File: src/rtl/ccd_clock_sequencer_pkg.sv
// Shared types and constants for the CCD clock sequencer.
package ccd_seq_pkg;

    // Frame sequencing states
    typedef enum logic [2:0] {
        IDLE    = 3'd0,
        P_XFER  = 3'd1,
        GAP     = 3'd2,
        READOUT = 3'd3,
        DONE    = 3'd4
    } state_e;

    // Serial half-pixel phase: A drives l1 low, B returns l1 high
    typedef enum logic {
        PH_A = 1'b0,
        PH_B = 1'b1
    } phase_e;

    // Clock levels whenever the sequencer is not actively clocking
    localparam logic IDLE_PHI_P  = 1'b0;
    localparam logic IDLE_PHI_L1 = 1'b1;
    localparam logic IDLE_PHI_L2 = 1'b0;

    // Largest of the three interval lengths, used to size the shared timer
    function automatic int max3(input int a, input int b, input int c);
        int m;
        m = (a > b) ? a : b;
        m = (m > c) ? m : c;
        return m;
    endfunction

endpackage

File: src/rtl/ccd_clock_sequencer_timer.sv
// Loadable down-counter; o_tc flags that the loaded interval has expired.
module ccd_seq_timer #(
    parameter int W = 2
) (
    input  logic         i_clk,
    input  logic         i_rst_n,
    input  logic         i_load,
    input  logic [W-1:0] i_load_val,
    output logic         o_tc
);

    logic [W-1:0] r_cnt;

    // Count down from the loaded value and park at zero
    always_ff @(posedge i_clk) begin
        if (!i_rst_n) begin
            r_cnt <= '0;
        end else if (i_load) begin
            r_cnt <= i_load_val;
        end else if (r_cnt != '0) begin
            r_cnt <= r_cnt - W'(1);
        end else begin
            r_cnt <= r_cnt;
        end
    end

    assign o_tc = (r_cnt == '0);

endmodule

File: src/rtl/ccd_clock_sequencer.sv
// Frame-level CCD clock sequencer: parallel transfer, settle gap and serial
// readout per line, repeated for every line of the frame.
module ccd_clock_sequencer
    import ccd_seq_pkg::*;
#(
    parameter int PIX_PER_LINE    = 16,
    parameter int LINES_PER_FRAME = 4,
    parameter int P_CYC           = 3,
    parameter int GAP_CYC         = 2,
    parameter int PHASE_CYC       = 1
) (
    input  logic                               i_clk,
    input  logic                               i_rst_n,
    input  logic                               i_start,
    input  logic                               i_continuous,
    input  logic                               i_abort,
    output logic                               o_phi_p,
    output logic                               o_phi_l1,
    output logic                               o_phi_l2,
    output logic                               o_enable,
    output logic [$clog2(LINES_PER_FRAME)-1:0] o_line_idx,
    output logic [$clog2(PIX_PER_LINE)-1:0]    o_pix_idx,
    output logic                               o_busy,
    output logic                               o_frame_done
);

    localparam int CW = $clog2(max3(P_CYC, GAP_CYC, PHASE_CYC) + 1);
    localparam int LW = $clog2(LINES_PER_FRAME);
    localparam int PW = $clog2(PIX_PER_LINE);

    // Timer reload values: the interval ends on the cycle the count hits zero
    localparam logic [CW-1:0] LD_P  = CW'(P_CYC - 1);
    localparam logic [CW-1:0] LD_G  = CW'(GAP_CYC - 1);
    localparam logic [CW-1:0] LD_PH = CW'(PHASE_CYC - 1);
    localparam logic [LW-1:0] LAST_LINE = LW'(LINES_PER_FRAME - 1);
    localparam logic [PW-1:0] LAST_PIX  = PW'(PIX_PER_LINE - 1);

    state_e        r_state, w_state;
    phase_e        r_phase, w_phase;
    logic [LW-1:0] r_line, w_line;
    logic [PW-1:0] r_pix, w_pix;
    logic          w_load;
    logic [CW-1:0] w_load_val;
    logic          w_tc;
    logic          w_phi_p, w_l1;

    ccd_seq_timer #(.W(CW)) u_timer (
        .i_clk      (i_clk),
        .i_rst_n    (i_rst_n),
        .i_load     (w_load),
        .i_load_val (w_load_val),
        .o_tc       (w_tc)
    );

    // Next-state, index and timer-load decode; abort overrides everything
    always_comb begin
        w_state    = r_state;
        w_phase    = r_phase;
        w_line     = r_line;
        w_pix      = r_pix;
        w_load     = 1'b0;
        w_load_val = '0;
        if (i_abort) begin
            w_state = IDLE;
            w_phase = PH_B;
            w_line  = '0;
            w_pix   = '0;
        end else begin
            case (r_state)
                IDLE: begin
                    if (i_start) begin
                        w_state    = P_XFER;
                        w_line     = '0;
                        w_load     = 1'b1;
                        w_load_val = LD_P;
                    end else begin
                        w_state = IDLE;
                    end
                end
                P_XFER: begin
                    if (w_tc) begin
                        w_state    = GAP;
                        w_load     = 1'b1;
                        w_load_val = LD_G;
                    end else begin
                        w_state = P_XFER;
                    end
                end
                GAP: begin
                    if (w_tc) begin
                        w_state    = READOUT;
                        w_phase    = PH_A;
                        w_pix      = '0;
                        w_load     = 1'b1;
                        w_load_val = LD_PH;
                    end else begin
                        w_state = GAP;
                    end
                end
                READOUT: begin
                    if (!w_tc) begin
                        w_state = READOUT;
                    end else if (r_phase == PH_A) begin
                        w_phase    = PH_B;
                        w_load     = 1'b1;
                        w_load_val = LD_PH;
                    end else if (r_pix != LAST_PIX) begin
                        w_pix      = r_pix + PW'(1);
                        w_phase    = PH_A;
                        w_load     = 1'b1;
                        w_load_val = LD_PH;
                    end else begin
                        w_pix   = '0;
                        w_phase = PH_B;
                        if (r_line != LAST_LINE) begin
                            w_line     = r_line + LW'(1);
                            w_state    = P_XFER;
                            w_load     = 1'b1;
                            w_load_val = LD_P;
                        end else begin
                            w_state = DONE;
                        end
                    end
                end
                DONE: begin
                    w_line = '0;
                    if (i_continuous) begin
                        w_state    = P_XFER;
                        w_load     = 1'b1;
                        w_load_val = LD_P;
                    end else begin
                        w_state = IDLE;
                    end
                end
                default: begin
                    w_state = IDLE;
                    w_phase = PH_B;
                    w_line  = '0;
                    w_pix   = '0;
                end
            endcase
        end
    end

    // Clock levels decoded from the upcoming state so outputs align with it
    always_comb begin
        w_phi_p = IDLE_PHI_P;
        w_l1    = IDLE_PHI_L1;
        if (w_state == P_XFER) begin
            w_phi_p = 1'b1;
        end else if (w_state == READOUT && w_phase == PH_A) begin
            w_l1 = 1'b0;
        end else begin
            w_phi_p = IDLE_PHI_P;
            w_l1    = IDLE_PHI_L1;
        end
    end

    // State, index and registered-output update with synchronous reset
    always_ff @(posedge i_clk) begin
        if (!i_rst_n) begin
            r_state      <= IDLE;
            r_phase      <= PH_B;
            r_line       <= '0;
            r_pix        <= '0;
            o_phi_p      <= IDLE_PHI_P;
            o_phi_l1     <= IDLE_PHI_L1;
            o_phi_l2     <= IDLE_PHI_L2;
            o_enable     <= 1'b0;
            o_busy       <= 1'b0;
            o_frame_done <= 1'b0;
            o_line_idx   <= '0;
            o_pix_idx    <= '0;
        end else begin
            r_state      <= w_state;
            r_phase      <= w_phase;
            r_line       <= w_line;
            r_pix        <= w_pix;
            o_phi_p      <= w_phi_p;
            o_phi_l1     <= w_l1;
            o_phi_l2     <= ~w_l1;
            o_enable     <= (w_state == READOUT);
            o_busy       <= (w_state != IDLE);
            o_frame_done <= (w_state == DONE);
            o_line_idx   <= w_line;
            o_pix_idx    <= w_pix;
        end
    end

endmodule

File: config.mk
export PLATFORM = ihp-sg13g2
export DESIGN_NAME = ccd_clock_sequencer
export DESIGN_NICKNAME = d
export VERILOG_FILES = /design/src/rtl/ccd_clock_sequencer_pkg.sv /design/src/rtl/ccd_clock_sequencer_timer.sv /design/src/rtl/ccd_clock_sequencer.sv
export SDC_FILE = /design/constraint.sdc
export NUM_CORES = 1
export LEC_CHECK = 0
export BUFFER_PORTS_ARGS = -buffer_cell sg13g2_buf_2
export CAP_MARGIN = 25
export CORE_AREA = 25 25 88 91
export DETAILED_ROUTE_END_ITERATION = 16
export DIE_AREA = 0 0 113 116
export PLACE_DENSITY = 0.67
export RECOVER_POWER = 25
export SETUP_SLACK_MARGIN = 0.1
export SYNTH_ARGS = -nofsm -noshare
export SYNTH_HDL_FRONTEND = slang
export SYNTH_SLANG_ARGS = --single-unit
File: constraint.sdc
create_clock -name i_clk -period 1.3 [get_ports i_clk]
set_clock_uncertainty 0.2 [all_clocks]
set_input_delay 0.39 -clock i_clk [delete_from_list [all_inputs] [get_ports i_clk]]
set_output_delay 0.39 -clock i_clk [all_outputs]
set_load 0.01 [all_outputs]
[Word-level counts from Yosys, hierarchy flattened]
Cells that the tools add are included.
Operators by class
  $lt $le $gt $ge: 0
  add/sub/neg operators: 3
  multipliers: 0
  equal/unequal tests: 15
  shift-type cells: 0
  muxes and demuxes: 50
  bitwise gates (word level): 5
  div/mod/pow operators: 0
  reductions and logical operators: 11
Operator list (number)
  two-way mux 2 bit: 15
  two-way mux 1 bit: 20
  two-way mux 4 bit: 4
  two-way mux 3 bit: 5
  one-hot mux 3 bit (5 select lines): 1
  != test 2 bit (second input constant): 7
  one-hot mux 4 bit (3 select lines): 1
  == test 3 x 2 -> 1 bit (second input constant): 3
  one-hot mux 2 bit (4 select lines): 1
  == test 3 x 1 -> 1 bit (second input constant): 2
  == test 3 bit (second input constant): 2
  one-hot mux 2 bit (3 select lines): 1
  AND reduction 6 bit: 1
  NOT 1 bit: 5
  adder 4 x 1 -> 4 bit (second input constant): 1
  != test 4 bit (second input constant): 1
  one-hot mux 1 bit (4 select lines): 1
  AND reduction 4 bit: 1
  nonzero test 2 bit: 2
  OR reduction 2 bit: 2
  logical NOT 3 bit: 1
  one-hot mux 1 bit (3 select lines): 1
  nonzero test 3 bit: 1
  OR reduction 3 bit: 1
  other kinds (4): 4
Storage, ports and cells
  bits of input ports: 5
  output and inout port bits: 12
  latch bits: 0
  bits in read-only memories: 0
  memories kept: 0
  bits in registers: 18
  bits in writable memories: 0
  logic and storage cells: 95

[Depth between registers and ports, before layout]
Gate-level depths: netlist of run 1.
  word-level depth: 12
  gate-level depth with buffers: 6
  gate-level depth less buffers: 5

[Hierarchy]
Synthesis of run 1 repeated with hierarchy kept, for this count alone.
Second synthesis, totals
  cell total of the unflattened synthesis: 114
  area, all modules: 1774.4 µm²
Modules (own cells, without submodules)
  ccd_clock_sequencer: area each 1600.2 µm², times used 1, cells an instance 103, sequential area each 734.8 µm²
  ccd_seq_timer: area each 174.2 µm², times used 1, cells an instance 11, sequential area each 98.0 µm²

[Least setup slack after synthesis of run 1]
No wires, ideal clock.
  kind: reg2reg
  start point: register r_state[0]
  end point: register o_busy
  arrival time: 0.959 ns
  setup slack: 0.022 ns
  path buffers: 0
  setup time: 0.119 ns
  stages on the path, launching flop included: 6
  path through: dfrbpq_1 -> nand4_1 -> or3_1 -> a221oi_1 -> nand2b_1 -> a21o_1
Between the ends
  longest elaborated chain between the ends: 6
  elaborated cells on any way between the ends: 11
  those cells by class: 4 x eq/ne; 5 x mux; 2 x reduce/logical
Ends and longest elaborated chain
  from (decl): line ccd_clock_sequencer.sv:38  | state_e r_state, w_state;
  from (signal assigned): line ccd_clock_sequencer.sv:175  | r_state <= w_state;
  two-way mux 3 bit: line ccd_clock_sequencer.sv:107  | end else if (r_pix != LAST_PIX) begin
  two-way mux 3 bit: line ccd_clock_sequencer.sv:103  | end else if (r_phase == PH_A) begin
  two-way mux 3 bit: line ccd_clock_sequencer.sv:101  | if (!w_tc) begin
  one-hot mux 3 bit (5 select lines) *: line ccd_clock_sequencer.sv:69  | case (r_state)
  two-way mux 3 bit *: line ccd_clock_sequencer.sv:63  | if (i_abort) begin
  nonzero test 3 bit *: line ccd_clock_sequencer.sv:183  | o_busy <= (w_state != IDLE);
  to (signal assigned): line ccd_clock_sequencer.sv:183
  to (decl): line ccd_clock_sequencer.sv:23  | output logic o_busy,
Every way passes the cells marked *; elsewhere a longest branch is shown, timed or not.
A chain may end at the register's enable or synchronous reset.

[Worst setup path in the final report of run 1]
  start point: register r_state[0]
  end point: register o_phi_l2
Between the ends
  longest elaborated chain between the ends: 10
  elaborated cells on any way between the ends: 20
  those cells by class: 6 x eq/ne; 9 x mux; 2 x bitwise; 3 x reduce/logical
Ends and longest elaborated chain
  two-way mux 3 bit: line ccd_clock_sequencer.sv:107
  two-way mux 3 bit: line ccd_clock_sequencer.sv:103
  two-way mux 3 bit: line ccd_clock_sequencer.sv:101
  one-hot mux 3 bit (5 select lines): line ccd_clock_sequencer.sv:69
  two-way mux 3 bit: line ccd_clock_sequencer.sv:63
  == test 3 x 2 -> 1 bit: line ccd_clock_sequencer.sv:151  | end else if (w_state == READOUT && w_phase == PH_A) begin
  logical AND 1 bit: line ccd_clock_sequencer.sv:151
  two-way mux 1 bit: line ccd_clock_sequencer.sv:151
  two-way mux 1 bit *: line ccd_clock_sequencer.sv:149  | if (w_state == P_XFER) begin
  NOT 1 bit *: line ccd_clock_sequencer.sv:181  | o_phi_l2 <= ~w_l1;
  to (signal assigned): line ccd_clock_sequencer.sv:181
  to (decl): line ccd_clock_sequencer.sv:19  | output logic o_phi_l2,
Marked as above.

==> impl_metrics.csv, run 1 <==
group,metric,value,unit
power_and_ir_drop,pwr-share-clk,20.0,%
timing,grt_setup_unrepaired,"true",
floorplanning,placementRows,17,
critical_path,max_stage_delay,0.22,ns
route,wire_per_inst,21.8,µm
critical_path,r2r_slack,-0.03,ns
route,via_per_inst,5.63,
global_route,grt_pass1_vias,949,
placed_design,hpwl,2.66,mm
status,violations,"negative setup slack",
logic_synthesis,synthCells,105,
timing,setup_slack,-0.0304,ns
global_route,antenna_found_initial,0,
timing,drv_slew,0,
floorplanning,die_w,113,µm
power_and_ir_drop,ir_drop,3.87,mV
route,dr.pass1.iters,4,
power_and_ir_drop,powerDensity,408,nW/µm²
critical_path,arrival,1.21,ns
floorplanning,num_tap_cells,0,
finish,mostFrequentLayoutCells,"32 x buf_1, 22 x buf_2, 17 x tiehi",
critical_path,r2r_end,"o_phi_l2",
critical_path,rr_worst_depth,6,
placed_design,io_buffers,16,
placed_design,placed_area,2050,µm²
critical_path,cp_slowest_cell,"a221oi_1",
floorplanning,die-area,13100,µm²
placed_design,routabilityCongestion,0.491,
floorplanning,core,4010,µm²
clock_network,root_buffer,"buf_2",
critical_path,start_kind,"register",
logic_synthesis,syn_area,1670,µm²
power_and_ir_drop,seqPwrFrac,71.9,%
route,wl_metal3,1.51,mm
global_route,grt_usage,4.07,%
route,num_vias,1013,
timing,drv_fanout,0,
clock_network,cts_hold_buf,0,
finish,final_core_utilization,60.6,%
logic_synthesis,syn_area_per_cell,15.9,µm²
critical_path,critPathKind,"register to register",
finish,fin_cells,180,
min_path,hold_path_end,"u_timer.r_cnt[0]",
logic_synthesis,synthDistinctLibCells,25,
clock_network,clk_path_buf_depth,2,
critical_path,crit_buf_inv,1,
power_and_ir_drop,power,0.000991,W
finish,fin_area,2430,µm²
route,top_layer,"Metal4",
global_route,grt_max_degree,8,
timing,fmax,752,MHz
clock_network,cts_buffers,5,
finish,diodes,0,
route,drc,0,
timing,fin_crit,1.33,ns
critical_path,worstPathCellList,"nand4_1, or3_1, a221oi_1, buf_2, nor2b_2, nor2b_1",
route,metal2_length,2.09,mm
logic_synthesis,ys_seq_area_share,49.8,%
finish,final_common_cell,"buf_1",
route,drt_iter0_markers,162,
clock_network,clk_pin_slew_worst_paths,0.06,ns
finish,drive_above_1_share,32.2,%
critical_path,crit_family,"simple AND/OR/NAND/NOR gates",
critical_path,critPathMaxFanout,3,
timing,relSlewSlack,90.7,%
logic_synthesis,ys_warn_count,1,
power_and_ir_drop,power_switching,0.000165,W
timing,post-route-period-util,102,%
timing,setup_viol,3,
global_route,grt_first_pass_wirelength,5.84,mm
power_and_ir_drop,swShare,16.6,%
finish,area_delta_synth_final,45.5,%
clock_network,clkLatencyLatePin,0.19,ns
route,route.metal4.wl,317,µm
finish,nFillCells,222,
flow_run,maxCapViolCount,0,
finish,regArea,851,µm²
min_path,hp-class,"register to register",
floorplanning,start_util,41.7,%
route,routed_wl,3.92,mm
status,status,"complete, but fails checks",
clock_network,tritoncts,"built",
timing,whs,0.0964,ns
floorplanning,pin_count,17,
power_and_ir_drop,p_comb_share,8.1,%
critical_path,timing.rr.start,"r_state[0]",
min_path,whs_path_depth,1,
route,ant_nets,0,
finish,multiInputGateArea,864,µm²
critical_path,critPathCaptureType,"register",
timing,hold_viol_final,0,
critical_path,cp.required,1.18,ns
clock_network,cts_sinks,17,
clock_network,cts_max_level,2,
power_and_ir_drop,p_int,0.000826,W
min_path,hp-start,"u_timer.r_cnt[0]",
global_route,grt-ovfl-total,0,
placed_design,placed_cells,155,
power_and_ir_drop,p_leak,111,nW
logic_synthesis,yosys_register_bits,17,
timing,tightestPinTransition,0.234,ns
critical_path,cp.depth,6,
finish,nNetsFinal,184,
floorplanning,die_height,116,µm
[power groups by stage]
stage                     Clock [W]  Sequential (W)  Combinational [W]
after floorplan                   0        0.000721          0.0000355
after global placement            0        0.000721          0.0000587
after detailed placement          0        0.000721          0.0000592
after CTS                  0.000207        0.000711          0.0000642
after global routing       0.000231        0.000711          0.0000883
final                      0.000198        0.000712          0.0000802
[how the worst max path moves through the flow]
stage,from,to,slack (ns)
after global placement,u_timer.r_cnt[0],r_line[1],0.005
after global routing,r_state[0],o_phi_l2,-0.10
final,r_state[0],o_phi_l2,-0.03
after detailed placement,u_timer.r_cnt[0],r_line[1],-0.03
after floorplan,r_pix[0],o_busy,0.04
after CTS,r_state[0],r_line[1],0.03
[cell type report]
| cell class | instances | area share, % |
|---|---|---|
| inverter | 5 | 1.12 |
| clock inverter | 3 | 0.672 |
| multi-input combinational | 79 | 35.5 |
| clock buffer | 5 | 1.87 |
| tie | 17 | 5.07 |
| timing repair buffer | 54 | 20.7 |
| sequential | 17 | 35.0 |
[logic make-up (layout without fill, tap and decap cells)]
logic type	count (synthesis)	in the layout	synth area share (%)
and+or+nand+nor	56	56	30.2
AOI/OAI and AO/OA	20	20	12.3
DFF	17	17	49.8
buffers and inverters	8	67	4.02
muxes	3	3	3.26
other	1	17	0.434
[metal layers]
layer	up-vias	global-route usage, %
Metal5	-	0
Metal4	0	0
Metal3	56	6.02
Metal2	449	10.7
Metal1	508	-
[synthesized netlist by cell type]
master,instances,area share (%)
buf_8,1,1.4
or3_1,1,0.76
buf_2,1,0.54
inv_1,5,1.6
or4_2,1,0.98
nor4_1,3,2.0
or2_1,2,1.1
mux2_1,3,3.3
nand3b_1,2,1.5
buf_1,1,0.43
nand2_1,9,3.9
a21oi_1,11,6.0
nand4_1,2,1.3
or2_2,2,1.3
dfrbpq_1,17,50
a21o_1,2,1.5
tiehi,1,0.43
o21ai_1,4,2.2
nand3_1,2,1.1
nor2_1,10,4.3
and2_1,5,2.7
a221oi_1,3,2.6
nand2b_1,8,4.3
nor2b_1,3,1.6
nor3_1,6,3.3
[per-stage QoR]
step / setup TNS (ns) / setup slack (ns)
2_1_floorplan: 0 / 0.0427
3_3_place_gp: 0 / 0.00481
3_5_place_dp: -0.0336 / -0.0336
4_1_cts: 0 / 0.0331
5_1_grt: -0.653 / -0.103
6_report: -0.0643 / -0.0304
[flip-flops by register name (all words and copies together), names as in the netlist]
signal         count
r_pix              4
r_line             2
r_state            2
u_timer.r_cnt      2
o_busy             1
o_enable           1
o_frame_done       1
o_phi_l1           1
o_phi_l2           1
o_phi_p            1
r_phase            1
[repair_timing]
item                                    in CTS  in global routing
gates resized for setup                     12                 27
pin swaps                                    4                 21
setup buffers                                7                 10
endpoints found under the setup margin      13                 20
No activity file was read; power rests on OpenSTA's default activity.
==> run 2, diff against run 1 <==
--- a/config.mk
+++ b/config.mk
@@ -10,6 +10,7 @@
 export CORE_AREA = 25 25 88 91
 export DETAILED_ROUTE_END_ITERATION = 16
 export DIE_AREA = 0 0 113 116
+export MAX_ROUTING_LAYER = Metal4
 export PLACE_DENSITY = 0.67
 export RECOVER_POWER = 25
 export SETUP_SLACK_MARGIN = 0.1
==> constraint.sdc (replaced) <==
create_clock -name i_clk -period 1.2 [get_ports i_clk]
set_clock_uncertainty 0.2 [all_clocks]
set_input_delay 0.36 -clock i_clk [delete_from_list [all_inputs] [get_ports i_clk]]
set_output_delay 0.36 -clock i_clk [all_outputs]
set_load 0.01 [all_outputs]
==> run 2 against run 1 <==
  * The flow still finishes with violations (negative setup slack)
  * Combinational power is 15% higher
  * Sequential power increased by 7.9%
  * Total power increased by 9.9%
  * Via count down 1.1%
  * Flip-flop and latch count stayed put
  * Cell count increased by 7.8%
  * Critical path type unchanged
==> impl_metrics.csv, run 2 (same netlist as run 1, synthesis figures left out) <==
group,metric,value,unit
flow_run,maxCapViolCount,0,
timing,drv_fanout,0,
placed_design,hpwl,2.75,mm
critical_path,critPathMaxFanout,3,
power_and_ir_drop,ir_drop,2.81,mV
global_route,grt-ovfl-total,0,
floorplanning,die-area,13100,µm²
power_and_ir_drop,swShare,17.6,%
floorplanning,start_util,41.7,%
floorplanning,num_tap_cells,0,
critical_path,start_kind,"register",
finish,final_core_utilization,65.6,%
finish,fin_area,2630,µm²
timing,drv_slew,0,
finish,diodes,0,
timing,fin_crit,1.29,ns
critical_path,cp.required,1.08,ns
critical_path,arrival,1.16,ns
status,status,"complete, but fails checks",
route,dr.pass1.iters,4,
finish,top_register,"r_pix",
clock_network,clk_path_buf_depth,2,
route,via_per_inst,5.16,
global_route,grt_max_degree,8,
clock_network,tritoncts,"built",
route,wire_per_inst,20.3,µm
timing,relSlewSlack,93.0,%
timing,post-route-period-util,107,%
finish,final_common_cell,"buf_1",
finish,area_delta_synth_final,57.3,%
route,drc,0,
timing,hold_viol_final,0,
finish,mostFrequentLayoutCells,"42 x buf_1, 21 x buf_2, 17 x tiehi",
placed_design,placed_area,2190,µm²
floorplanning,die_w,113,µm
power_and_ir_drop,p_int,0.000896,W
status,violations,"negative setup slack",
min_path,hp-class,"register to register",
route,drt_iter0_markers,94,
global_route,grt_first_pass_wirelength,6.05,mm
critical_path,critPathCaptureType,"register",
timing,setup_slack,-0.0861,ns
placed_design,io_buffers,16,
power_and_ir_drop,powerDensity,414,nW/µm²
route,num_vias,1002,
clock_network,root_buffer,"buf_2",
finish,nNetsFinal,198,
power_and_ir_drop,power_switching,0.000192,W
timing,tightestPinTransition,0.176,ns
global_route,grt_pass1_vias,988,
clock_network,cts_max_level,2,
floorplanning,core,4010,µm²
timing,fmax,778,MHz
clock_network,clk_pin_slew_worst_paths,0.06,ns
global_route,grt_usage,5.79,%
clock_network,clkLatencyLatePin,0.20,ns
timing,setup_tns,-0.624,ns
power_and_ir_drop,seqPwrFrac,70.6,%
finish,largest_register_ff_count,4,
floorplanning,placementRows,17,
clock_network,cts_buffers,5,
power_and_ir_drop,power,0.00109,W
finish,drive_above_1_share,33.0,%
clock_network,cts_sinks,17,
route,routed_wl,3.93,mm
route,ant_nets,0,
power_and_ir_drop,p_leak,104,nW
timing,setup_viol,12,
global_route,antenna_found_initial,0,
critical_path,critPathKind,"register to register",
power_and_ir_drop,p_comb_share,8.5,%
floorplanning,pin_count,17,
power_and_ir_drop,pwr-share-clk,21.0,%
floorplanning,die_height,116,µm
timing,grt_setup_unrepaired,"true",
placed_design,routabilityCongestion,0.617,
-- run 2: timing repair --
| item | in CTS | in global routing |
|---|---|---|
| pin swaps | 7 | 10 |
| setup buffers | 11 | 4 |
| endpoints found under the hold margin | 0 | 0 |
| gates cloned | 0 | 0 |
| hold buffers | 0 | 0 |
| setup endpoints to repair | 21 | 24 |
| gates resized for setup | 24 | 17 |
-- run 2: path summary, 6_finish.rpt --
kind,start,end,slack (ns),cells after the start
setup reg to reg,r_state[0],o_enable,-0.09,6
hold reg to reg,r_line[1],r_line[1],0.15,2
setup / recovery,r_state[0],o_enable,-0.09,6
hold / removal,r_line[1],r_line[1],0.15,2
-- run 2: worst max-delay path, cell delays in order, from the launching register on --
cell and delay, ns:
dfrbpq_2 0.20, nand4_1 0.16, or3_1 0.18, a221oi_1 0.19
buf_2 0.14, nor2_2 0.04, and2_1 0.07
-- run 2: layout make-up --
cell class	count	area (µm²)
tie cells	17	123
multi-input cells	79	882
clock buffers	5	45.4
inverters	5	27.2
repair buffers	68	686
flip-flops and latches	17	849
fillers	209	1380
clock inverters	3	16.3
-- run 2: per-layer routing --
layer	up-vias	global-route usage, %	routed length [µm]
Metal2	438	11.7	2290
Metal1	538	-	-
Metal3	26	5.71	1510
Metal5	-	-	0
Metal4	0	0	133
-- run 2: through the flow --
| step | hold slack, ns | worst slack, ns | std cells |
|---|---|---|---|
| after CTS | 0.141 | -0.0586 | 190 |
| after floorplan | 0.0762 | -0.0568 | 121 |
| after detailed placement | 0.131 | -0.0636 | 171 |
| final | 0.146 | -0.0861 | 194 |
| after global routing | 0.139 | -0.165 | 194 |
| after global placement | 0.119 | -0.0449 | 171 |
-- run 2: power groups by stage --
stage	clock network, W	logic, W	registers, W
6_report	0.000228	0.0000920	0.000768
5_1_grt	0.000266	0.000101	0.000766
4_1_cts	0.000238	0.0000850	0.000767
3_5_place_dp	0	0.0000736	0.000780
3_3_place_gp	0	0.0000727	0.000780
2_1_floorplan	0	0.0000399	0.000781
==> run 3, diff against run 2 <==
--- a/config.mk
+++ b/config.mk
@@ -11,7 +11,6 @@
 export DETAILED_ROUTE_END_ITERATION = 16
 export DIE_AREA = 0 0 113 116
 export MAX_ROUTING_LAYER = Metal4
-export PLACE_DENSITY = 0.67
 export RECOVER_POWER = 25
 export SETUP_SLACK_MARGIN = 0.1
 export SYNTH_ARGS = -nofsm -noshare
==> constraint.sdc (replaced) <==
create_clock -name i_clk -period 1.3 [get_ports i_clk]
set_clock_uncertainty 0.2 [all_clocks]
set_input_delay 0.39 -clock i_clk [delete_from_list [all_inputs] [get_ports i_clk]]
set_output_delay 0.39 -clock i_clk [all_outputs]
set_load 0.01 [all_outputs]
==> run 3 against run 2 <==
  * The flow still finishes with violations (negative setup slack)
  * Critical path depth unchanged
  * Combinational power shrank 23%
  * Sequential share of layout area up 3.4 points
  * Largest power group unchanged
  * Fmax is 2.9% lower
  * Flip-flop and latch count unchanged
  * Via count down 8.9%
  * Final area down 9.9%
  * Cell count is 9.3% lower
==> impl_metrics.csv, run 3 (same netlist as run 1, synthesis figures left out) <==
group,metric,value,unit
status,status,"complete, but fails checks",
status,violations,"negative setup slack",
timing,fin_crit,1.32,ns
route,routed_wl,3.52,mm
global_route,grt_max_degree,8,
clock_network,cts_buffers,5,
floorplanning,die-area,13100,µm²
finish,diodes,0,
route,wire_per_inst,20.0,µm
timing,hold_viol_final,0,
clock_network,root_buffer,"buf_2",
critical_path,max_stage_delay,0.20,ns
finish,multiInputGateArea,847,µm²
critical_path,critPathCaptureType,"register",
floorplanning,placementRows,17,
global_route,busiest_layer,"Metal2",
power_and_ir_drop,p_leak,111,nW
power_and_ir_drop,pwr-share-clk,21.1,%
clock_network,clkLatencyLatePin,0.19,ns
critical_path,crit_buf_inv,2,
critical_path,arrival,1.21,ns
critical_path,critPathMaxFanout,3,
critical_path,cp.required,1.18,ns
clock_network,clk_path_buf_depth,2,
floorplanning,core,4010,µm²
floorplanning,start_util,41.7,%
timing,post-route-period-util,102,%
min_path,hp-class,"register to register",
timing,grt_setup_unrepaired,"true",
placed_design,placed_area,2070,µm²
clock_network,cts_sinks,17,
placed_design,io_buffers,16,
power_and_ir_drop,powerDensity,418,nW/µm²
finish,final_common_cell,"buf_1",
timing,drv_fanout,0,
route,drc,0,
global_route,grt_usage,5.14,%
finish,fin_area,2370,µm²
global_route,grt_pass1_vias,892,
critical_path,crit_family,"simple AND/OR/NAND/NOR gates",
route,via_per_inst,5.19,
timing,tightestPinTransition,0.200,ns
floorplanning,pin_count,17,
finish,area_delta_synth_final,41.7,%
route,num_vias,913,
finish,drive_above_1_share,27.8,%
route,drt_iter0_markers,88,
route,ant_nets,0,
timing,relSlewSlack,92.0,%
clock_network,cts_max_level,2,
power_and_ir_drop,ir_drop,5.34,mV
power_and_ir_drop,power_switching,0.000170,W
placed_design,routabilityCongestion,0.625,
min_path,whs_path_depth,1,
global_route,grt.metal3_usage,5.71,%
finish,top_register,"r_pix",
power_and_ir_drop,seqPwrFrac,71.7,%
global_route,grt-ovfl-total,0,
placed_design,hpwl,2.61,mm
critical_path,cp.depth,6,
power_and_ir_drop,power,0.000989,W
flow_run,maxCapViolCount,0,
clock_network,clk_pin_slew_worst_paths,0.07,ns
critical_path,critPathKind,"register to register",
global_route,metal2_usage,9.14,%
global_route,grt_first_pass_wirelength,5.33,mm
finish,largest_register_ff_count,4,
critical_path,start_kind,"register",
global_route,use_metal4,0.422,%
finish,nNetsFinal,180,
floorplanning,die_w,113,µm
finish,mostFrequentLayoutCells,"30 x buf_1, 20 x buf_2, 17 x tiehi",
timing,setup_viol,2,
power_and_ir_drop,swShare,17.2,%
clock_network,cts_hold_buf,0,
power_and_ir_drop,p_int,0.000819,W
timing,drv_slew,0,
finish,regArea,846,µm²
floorplanning,die_height,116,µm
floorplanning,num_tap_cells,0,
global_route,antenna_found_initial,0,
clock_network,tritoncts,"built",
timing,setup_slack,-0.0250,ns
power_and_ir_drop,p_comb_share,7.1,%
finish,nFillCells,239,
critical_path,worstPathCellList,"nand4_1, or3_1, a221oi_1, buf_2, buf_1, nor3_2",
timing,fmax,755,MHz
critical_path,cp_slowest_cell,"dfrbpq_1",
critical_path,rr_worst_depth,6,
route,dr.pass1.iters,4,
run 3: power groups by stage:
stage	registers, W	logic, W	clock network (W)
after floorplan	0.000721	0.0000355	0
after global placement	0.000721	0.0000587	0
after detailed placement	0.000721	0.0000592	0
after CTS	0.000708	0.0000649	0.000220
after global routing	0.000708	0.0000781	0.000240
final	0.000709	0.0000705	0.000209
run 3: cell type report:
| cell class | instances | share of cell area (%) |
|---|---|---|
| Clock inverter | 3 | 0.690 |
| Sequential cell | 17 | 35.7 |
| Multi-Input combinational cell | 79 | 35.8 |
| Tie cell | 17 | 5.21 |
| Inverter | 5 | 1.15 |
| Timing Repair Buffer | 50 | 19.5 |
| Clock buffer | 5 | 1.92 |
run 3: final timing paths:
path | startpoint | end | slack [ns]
hold reg to reg | u_timer.r_cnt[0] | u_timer.r_cnt[0] | 0.08
setup reg to reg | r_phase | o_phi_p | -0.02
setup / recovery | r_phase | o_phi_p | -0.02
hold / removal | u_timer.r_cnt[0] | u_timer.r_cnt[0] | 0.08
run 3: per-stage QoR:
stage | utilization [%] | instances | setup slack, ns | hold WS [ns] | TNS (ns)
detailed placement | 51.6 | 155 | -0.00594 | 0.0853 | -0.00935
global route | 59.0 | 176 | -0.0783 | 0.0914 | -0.372
floorplan | - | 121 | 0.0427 | 0.0635 | 0
CTS | 54.8 | 168 | 0.00607 | 0.102 | 0
finish | 59.0 | 176 | -0.0250 | 0.0815 | -0.0421
global placement | 51.6 | 155 | 0.0112 | 0.0839 | 0
run 3: worst reg2reg max path: stages (launching register included):
cell	delay, ns
dfrbpq_1	0.20
nand4_1	0.16
or3_1	0.19
a221oi_1	0.20
buf_2	0.15
buf_1	0.08
nor3_2	0.04
run 3: layer usage:
layer | wire (µm) | share of wire [%]
Metal2 | 2000 | 57
Metal3 | 1430 | 41
Metal4 | 86 | 2.4
Metal5 | 0 | 0
run 3: timing repair:
| item | CTS | global route |
|---|---|---|
| pin swaps | 4 | 4 |
| setup buffers | 5 | 8 |
| setup endpoints to repair | 14 | 19 |
| resized for setup | 6 | 21 |
| hold endpoints to repair | 0 | 0 |
